--- src/rtl/pipe_addsub_rca_pkg.sv ---
// pipe_rca_pkg: chunk geometry helpers for the pipelined ripple-carry adder/subtractor
// Functions: chunk_width (bits per stage), chunk_lo/chunk_hi (bit bounds of chunk k)
package pipe_rca_pkg;

  function automatic int chunk_width(input int w, input int stages);
    return (w + stages - 1) / stages;
  endfunction

  function automatic int chunk_lo(input int k, input int cw);
    return k * cw;
  endfunction

  function automatic int chunk_hi(input int k, input int cw, input int w);
    return (((k + 1) * cw < w) ? (k + 1) * cw : w) - 1;
  endfunction

endpackage

--- src/rtl/pipe_addsub_rca_if.sv ---
// pipe_addsub_rca_if: operand/result handshake bundle for pipe_addsub_rca
// master: in_valid, a, b, sub, out_ready out; in_ready, out_valid, out in
// slave:  mirror of master
interface pipe_addsub_rca_if #(parameter int N = 6);
  logic         in_valid;
  logic         in_ready;
  logic [N-1:0] a;
  logic [N-1:0] b;
  logic         sub;
  logic         out_valid;
  logic         out_ready;
  logic [N:0]   out;
  modport master (output in_valid, a, b, sub, out_ready, input in_ready, out_valid, out);
  modport slave (input in_valid, a, b, sub, out_ready, output in_ready, out_valid, out);
endinterface

--- src/rtl/pipe_addsub_rca_chunk.sv ---
// rca_chunk: CW-bit combinational ripple-carry adder built from full adders
// Ports: x, y (operand chunks), cin (carry in), sum (chunk sum), cout (carry out)
module rca_chunk
  import pipe_rca_pkg::*;
#(
  parameter int CW = 2
) (
  input  logic [CW-1:0] x,
  input  logic [CW-1:0] y,
  input  logic          cin,
  output logic [CW-1:0] sum,
  output logic          cout
);
  logic [CW:0] c;
  assign c[0] = cin;
  for (genvar i = 0; i < CW; i++) begin : g_fa
    assign sum[i]   = x[i] ^ y[i] ^ c[i];
    assign c[i + 1] = (x[i] & y[i]) | (c[i] & (x[i] ^ y[i]));
  end
  assign cout = c[CW];
endmodule

--- src/rtl/pipe_addsub_rca.sv ---
// pipe_addsub_rca: pipelined N+1-bit ripple-carry add/subtract with valid/ready flow control
// Ports: clk, rst_n (sync active-low), bus (slave: in_valid/in_ready/a/b/sub in, out_valid/out_ready/out)
module pipe_addsub_rca
  import pipe_rca_pkg::*;
#(
  parameter int N      = 6,
  parameter int STAGES = 3,
  parameter bit SIGNED = 1'b1
) (
  input logic              clk,
  input logic              rst_n,
  pipe_addsub_rca_if.slave bus
);
  localparam int W  = N + 1;
  localparam int CW = chunk_width(W, STAGES);
  if (STAGES < 1 || STAGES > W || chunk_lo(STAGES - 1, CW) >= W) begin : g_bad
    $error("pipe_addsub_rca: STAGES out of range or leaves an empty chunk");
  end
  logic         en;
  logic [W-1:0] a_ext, b_ext;
  logic         v_q  [STAGES];
  logic         cy_q [STAGES];
  logic [W-1:0] a_q  [STAGES];
  logic [W-1:0] b_q  [STAGES];
  logic [W-1:0] s_q  [STAGES];
  // A single global enable: a stalled output freezes every stage, bubbles included.
  assign en            = ~v_q[STAGES-1] | bus.out_ready;
  assign bus.in_ready  = en;
  assign bus.out_valid = v_q[STAGES-1];
  assign bus.out       = s_q[STAGES-1];
  assign a_ext = {SIGNED & bus.a[N-1], bus.a};
  // Subtraction as a + ~b + 1: the +1 enters as the stage-0 carry-in.
  assign b_ext = {SIGNED & bus.b[N-1], bus.b} ^ {W{bus.sub}};
  for (genvar k = 0; k < STAGES; k++) begin : g_st
    localparam int LO = chunk_lo(k, CW);
    localparam int HI = chunk_hi(k, CW, W);
    logic [HI-LO:0] x, y, sum;
    logic           v_in, ci, co;
    logic [W-1:0]   a_in, b_in, s_in, s_d;
    if (k == 0) begin : g_head
      assign {v_in, ci, a_in, b_in, s_in} = {bus.in_valid, bus.sub, a_ext, b_ext, {W{1'b0}}};
    end else begin : g_body
      assign {v_in, ci, a_in, b_in, s_in} = {v_q[k-1], cy_q[k-1], a_q[k-1], b_q[k-1], s_q[k-1]};
    end
    assign x = a_in[HI:LO];
    assign y = b_in[HI:LO];
    rca_chunk #(.CW(HI - LO + 1)) u_rca (
      .x    (x),
      .y    (y),
      .cin  (ci),
      .sum  (sum),
      .cout (co)
    );
    // Lower chunks ride along from earlier stages; this stage fills in its own slice.
    always_comb begin
      s_d        = s_in;
      s_d[HI:LO] = sum;
    end
    always_ff @(posedge clk) begin
      if (!rst_n) begin
        v_q[k]  <= 1'b0;
        cy_q[k] <= 1'b0;
        a_q[k]  <= '0;
        b_q[k]  <= '0;
        s_q[k]  <= '0;
      end else if (en) begin
        v_q[k]  <= v_in;
        cy_q[k] <= co;
        a_q[k]  <= a_in;
        b_q[k]  <= b_in;
        s_q[k]  <= s_d;
      end
    end
  end
endmodule

--- src/flat_wrapper.sv ---
// flat-port wrapper written by rule: the top's interface ports become plain ports
module pipe_addsub_rca_flat import pipe_rca_pkg::*;
#(
  parameter int N      = 6,
  parameter int STAGES = 3,
  parameter bit SIGNED = 1'b1
)
  (clk, rst_n, bus_in_valid, bus_a, bus_b, bus_sub, bus_out_ready, bus_in_ready, bus_out_valid, bus_out);
  pipe_addsub_rca_if #(.N(N)) bus_i ();
  input logic clk;
  input logic rst_n;
  input wire logic [$bits(bus_i.in_valid)-1:0] bus_in_valid;
  input wire logic [$bits(bus_i.a)-1:0] bus_a;
  input wire logic [$bits(bus_i.b)-1:0] bus_b;
  input wire logic [$bits(bus_i.sub)-1:0] bus_sub;
  input wire logic [$bits(bus_i.out_ready)-1:0] bus_out_ready;
  output wire logic [$bits(bus_i.in_ready)-1:0] bus_in_ready;
  output wire logic [$bits(bus_i.out_valid)-1:0] bus_out_valid;
  output wire logic [$bits(bus_i.out)-1:0] bus_out;
  assign bus_i.in_valid = bus_in_valid;
  assign bus_i.a = bus_a;
  assign bus_i.b = bus_b;
  assign bus_i.sub = bus_sub;
  assign bus_i.out_ready = bus_out_ready;
  assign bus_in_ready = bus_i.in_ready;
  assign bus_out_valid = bus_i.out_valid;
  assign bus_out = bus_i.out;
  pipe_addsub_rca #(.N(N), .STAGES(STAGES), .SIGNED(SIGNED)) u_core (.clk(clk), .rst_n(rst_n), .bus(bus_i));
endmodule
--- config.mk ---
export PLATFORM = ihp-sg13g2
export DESIGN_NAME = pipe_addsub_rca_flat
export DESIGN_NICKNAME = d
export VERILOG_FILES = /design/src/rtl/pipe_addsub_rca_pkg.sv /design/src/rtl/pipe_addsub_rca_if.sv /design/src/rtl/pipe_addsub_rca_chunk.sv /design/src/rtl/pipe_addsub_rca.sv /design/src/flat_wrapper.sv
export SDC_FILE = /design/constraint.sdc
export NUM_CORES = 1
export LEC_CHECK = 0
export ABC_CLOCK_PERIOD_IN_PS = 1400
export BUFFER_PORTS_ARGS = -buffer_cell sg13g2_buf_2
export CAP_MARGIN = 20
export CORE_MARGIN = 20
export CORE_UTILIZATION = 40
export CTS_CLUSTER_DIAMETER = 200
export DETAILED_ROUTE_END_ITERATION = 10
export GPL_TIMING_DRIVEN = 0
export PLACE_DENSITY_LB_ADDON = 0.05
export RECOVER_POWER = 100
export SLEW_MARGIN = 10
export SYNTH_ARGS = -nofsm -noshare
export SYNTH_HDL_FRONTEND = slang
export SYNTH_HIERARCHICAL = 1
export SYNTH_SLANG_ARGS = --single-unit
--- constraint.sdc ---
create_clock -name clk -period 1.4 [get_ports clk]
set_input_delay 0.14 -clock clk [delete_from_list [all_inputs] [get_ports clk]]
set_output_delay 0.14 -clock clk [all_outputs]
set_load 0.03 [all_outputs]
-- After elaboration in Yosys (flattened, before gate mapping)
Memory sizes are Yosys's and may differ from the RTL's.
Cells that the tools add are included.
- magnitude comparators: 0
- $mul: 0
- shift-type cells: 0
- add/sub/neg operators: 0
- bitwise operators: 53
- div/mod/pow operators: 0
- eq/ne operators: 0
- multiplexer cells: 19
- reduce and logical (&&, ||, !) cells: 0
- operator list (kind ; count):
    two-way mux 7 bit ; 9
    bitwise OR 1 bit ; 23
    AND 1 bit ; 14
    XOR 1 bit ; 14
    two-way mux 1 bit ; 10
    XOR 7 bit ; 1
    inverter 1 bit ; 1
- word-level logic and storage cells: 77
- input port bits: 17
- bits in writable memories: 69
- bits in registers: 0
- output and inout bits: 9
- memories: 5
- memory bits (read-only): 0
- bits in latches: 0
- memory list (memory ; words ; bits a word ; rd ports ; clocked after Yosys merged registers in ; write ports ; line ; RTL):
    u_core.a_q ; 3 ; 7 ; 2 ; 0 ; 3 ; pipe_addsub_rca.sv:23 ; logic [W-1:0] a_q [STAGES];
    u_core.b_q ; 3 ; 7 ; 2 ; 0 ; 3 ; pipe_addsub_rca.sv:24 ; logic [W-1:0] b_q [STAGES];
    u_core.s_q ; 3 ; 7 ; 3 ; 0 ; 3 ; pipe_addsub_rca.sv:25 ; logic [W-1:0] s_q [STAGES];
    u_core.cy_q ; 3 ; 1 ; 2 ; 0 ; 3 ; pipe_addsub_rca.sv:22 ; logic cy_q [STAGES];
    u_core.v_q ; 3 ; 1 ; 3 ; 0 ; 3 ; pipe_addsub_rca.sv:21 ; logic v_q [STAGES];

-- Depth between registers and ports, before layout
- depth after elaboration: 9
- depth in mapped cells: 8
- gate-level depth less buffers: 7

-- Cells and area by module
Netlist, hierarchy kept.
- by module, submodules not included (module ; times used ; cells each ; area each (um^2) ; sequential area each (um^2)):
    pipe_addsub_rca ; 1 ; 103 ; 2445.8 ; 1420.7
    rca_chunk at u_core.g_st[0].u_rca ... ; 2 ; 15 ; 186.9 ; 0.0
    rca_chunk at u_core.g_st[2].u_rca ; 1 ; 5 ; 52.6 ; 0.0

-- Least setup slack after synthesis
OpenSTA, ideal clock, no wires.
- kind: input to register
- from: in bus_sub
- to: mem u_core/s_q[0][2] (netlist name)
- data arrival time: 1.066 ns
- library setup time: 0.117 ns
- path slack: 0.217 ns
- data required time: 1.283 ns
- buffers on the path: 1
- stages: 8
- path through: buf_1 xor2_1 a21oi_2 nor3_2 a21oi_2 xnor2_1 mux2_2 and2_1
- RTL lines (what ; line ; RTL):
    start, declared ; flat_wrapper.sv:15 ; input wire logic [$bits(bus_i.sub)-1:0] bus_sub;
    end, declared ; pipe_addsub_rca.sv:25 ;

==> reports/results.txt <==
Post-Synthesis Cells: 135
Comb pwr share: 11.9%
Metal3 WL: 2.08 mm
Metal4 wire len: 8 um
H-tree Lvls: 3
Worst hold start: rst_n
Clock share of power: 23.5%
Via count: 1007
Slew Limit Fails: 0
Worst R2R Start: u_core/v_q[2]$_DFF_P_
Critical path endpoint category: flip-flop
Die X: 124 um
Clock slew at reported path FFs: 0.04 ns
Final Net Count: 221
GRT Residual Overflow: 0
Worst setup margin: 0.196 ns
Root buffer cell: buf_4
Worst-path maximum fanout: 6
Final setup viols: 0
Post-synthesis cell area: 2850 um^2
Post-CTS sizing: 0
Pin count of the biggest net entering global routing: 9
Place WS: 0.00933 ns
Crit-path max cell delay: 0.24 ns
Port bufs: 24
Antenna violations before repair: 0
Delay-heaviest family, CP: XOR/XNOR gates
WP buf/inv: 2
First DRT Iteration DRCs: 25
Net Sw Frac: 17.6%
Syn. warnings: 7
CP Launch Point: bus_sub
Final hold viol count: 0
Core area: 6670 um^2
PnR Total Power: 1.91 mW
Well Taps: 0
Hold-fix buffers at CTS: 0
Vias/cell: 4.91
Diode count: 0
Share of post-route cells with drive strength above 1: 17.1%
RSZ-0062 raised after global routing: false
Post-detail-place hpwl: 3.29 mm
Worst vdd ir: 4020 uV
Critical path arrival: 1.32 ns
Reg2reg end: u_core/cy_q[1]$_DFFE_PP_
Total CTS buffers: 9
Tmin final: 1.20 ns
Part of the power in registers: 64.6%
Actual slew at the worst max-slew pin: 0.232 ns
Vias in the first global route: 1119
Max-cap viol count: 0
Die Area: 15500 um^2
DRT Wirelength: 4.20 mm
Crit path launch type: input port
Clk sinks: 29
CTS tree: done
Num rows: 21
Metal2 WL: 2.12 mm
Fmax: 0.831 GHz
Max-fanout violation count: 0
Synthesis-to-finish area growth: 17.2%
First-pass GRT wire length: 6.89 mm
# DRC: 0
Avg Inst Size Synth: 21.1 um^2
Crit-path cells: buf_2 -> buf_1 -> xor2_1 -> a21oi_1 -> nor3_1 -> a21oi_2 -> xnor2_1 -> mux2_2 -> and2_1
Wirelength per Cell: 20.5 um
Clock skew after layout: 0.00515 ns
I/O Pins: 26
Max Root-Sink Buffers: 2
HP Class: input port to flip-flop
Outcome: finished, final reports clean
Switch Pwr: 0.336 mW
Final ANT Viol Nets: 0
Max-slew headroom: 90.8%
Worst R2R Setup Slack: 0.22 ns
1st-pass router iterations: 4
Hold worst-path end: u_core/v_q[0]$_DFFE_PP_
Aggregate negative setup slack: 0 ns
Critical path depth: 9
Total track usage: 4.25%
CP max-delay cell: xor2_1
WP data required: 1.51 ns
Post-CTS Setup Inserts: 0
Fin crit share: 86.0%
Depth of the worst hold-timing path: 2
RePlAce Congestion: 0.517
R2R depth: 6
Chip Height: 124 um
Worst-skew pair later-pin latency: 0.22 ns
Setup CP Type: input port to flip-flop
Internal power: 1.58 mW
Leakage: 219 nW
Initial Util: 42.7%
Power density over the cells: 573 nW/um^2
-- per-stage QoR --
stage	cell area (um^2)	hold WS, ns	util, %	std cells
after floorplan	3050	0.279	-	163
after global placement	3270	0.313	49.0	187
after detailed placement	3310	0.319	49.7	193
after CTS	3460	0.0824	51.9	205
after global routing	3340	0.0691	50.1	205
final	3340	0.0873	50.1	205
-- how the worst max path moves through the flow --
stage / endpoint / slack [ns]
2_1_floorplan: u_core/s_q[0][2]$_SDFFCE_PN0P_ / 0.22
3_3_place_gp: u_core/s_q[0][2]$_SDFFCE_PN0P_ / 0.05
3_5_place_dp: u_core/s_q[0][2]$_SDFFCE_PN0P_ / 0.009
4_1_cts: u_core/s_q[0][2]$_SDFFCE_PN0P_ / 0.25
5_1_grt: u_core/s_q[0][2]$_SDFFCE_PN0P_ / 0.10
6_report: u_core/s_q[0][2]$_SDFFCE_PN0P_ / 0.20
-- cell type report --
cell class	count	area [um^2]
fill	412	3330
buffer	7	68.9
clock inverter	3	16.3
sequential	29	1420
inverter	2	10.9
timing repair buffer	30	245
clock buffer	9	131
multi-input combinational	96	1240
tie	29	210
-- routing by layer --
metal	global-route usage, %	up-vias	part of all wire (%)
Metal3	7.24	4	49
Metal4	0	0	0.19
Metal2	10.1	420	50
Metal5	0	-	0
Metal1	-	583	-
-- power by group through the flow --
stage	logic, mW	clock network, mW	registers (mW)
global route	0.255	0.504	1.24
detailed placement	0.241	0	1.25
CTS	0.242	0.462	1.24
floorplan	0.177	0	1.25
finish	0.228	0.449	1.23
global placement	0.235	0	1.25
-- sequential cells by signal, indices dropped and copies added (netlist names) --
register     cells
u_core/a_q       4
u_core/b_q       4
u_core/cy_q      2
u_core/s_q      16
u_core/v_q       3
-- placed cells by master, fill, tap and decap left out, drive strengths merged --
| master | count |
|---|---|
| buf | 46 |
| dfrbpq | 29 |
| tiehi | 29 |
| and2 | 25 |
| mux2 | 25 |
| xnor2 | 15 |
| nor2 | 10 |
| a21oi | 7 |
| inv | 5 |
| xor2 | 5 |
| o21ai | 4 |
| a221oi | 2 |
| nor3 | 2 |
| nor2b | 1 |
Note: power is estimated with default switching activity, not from simulation.
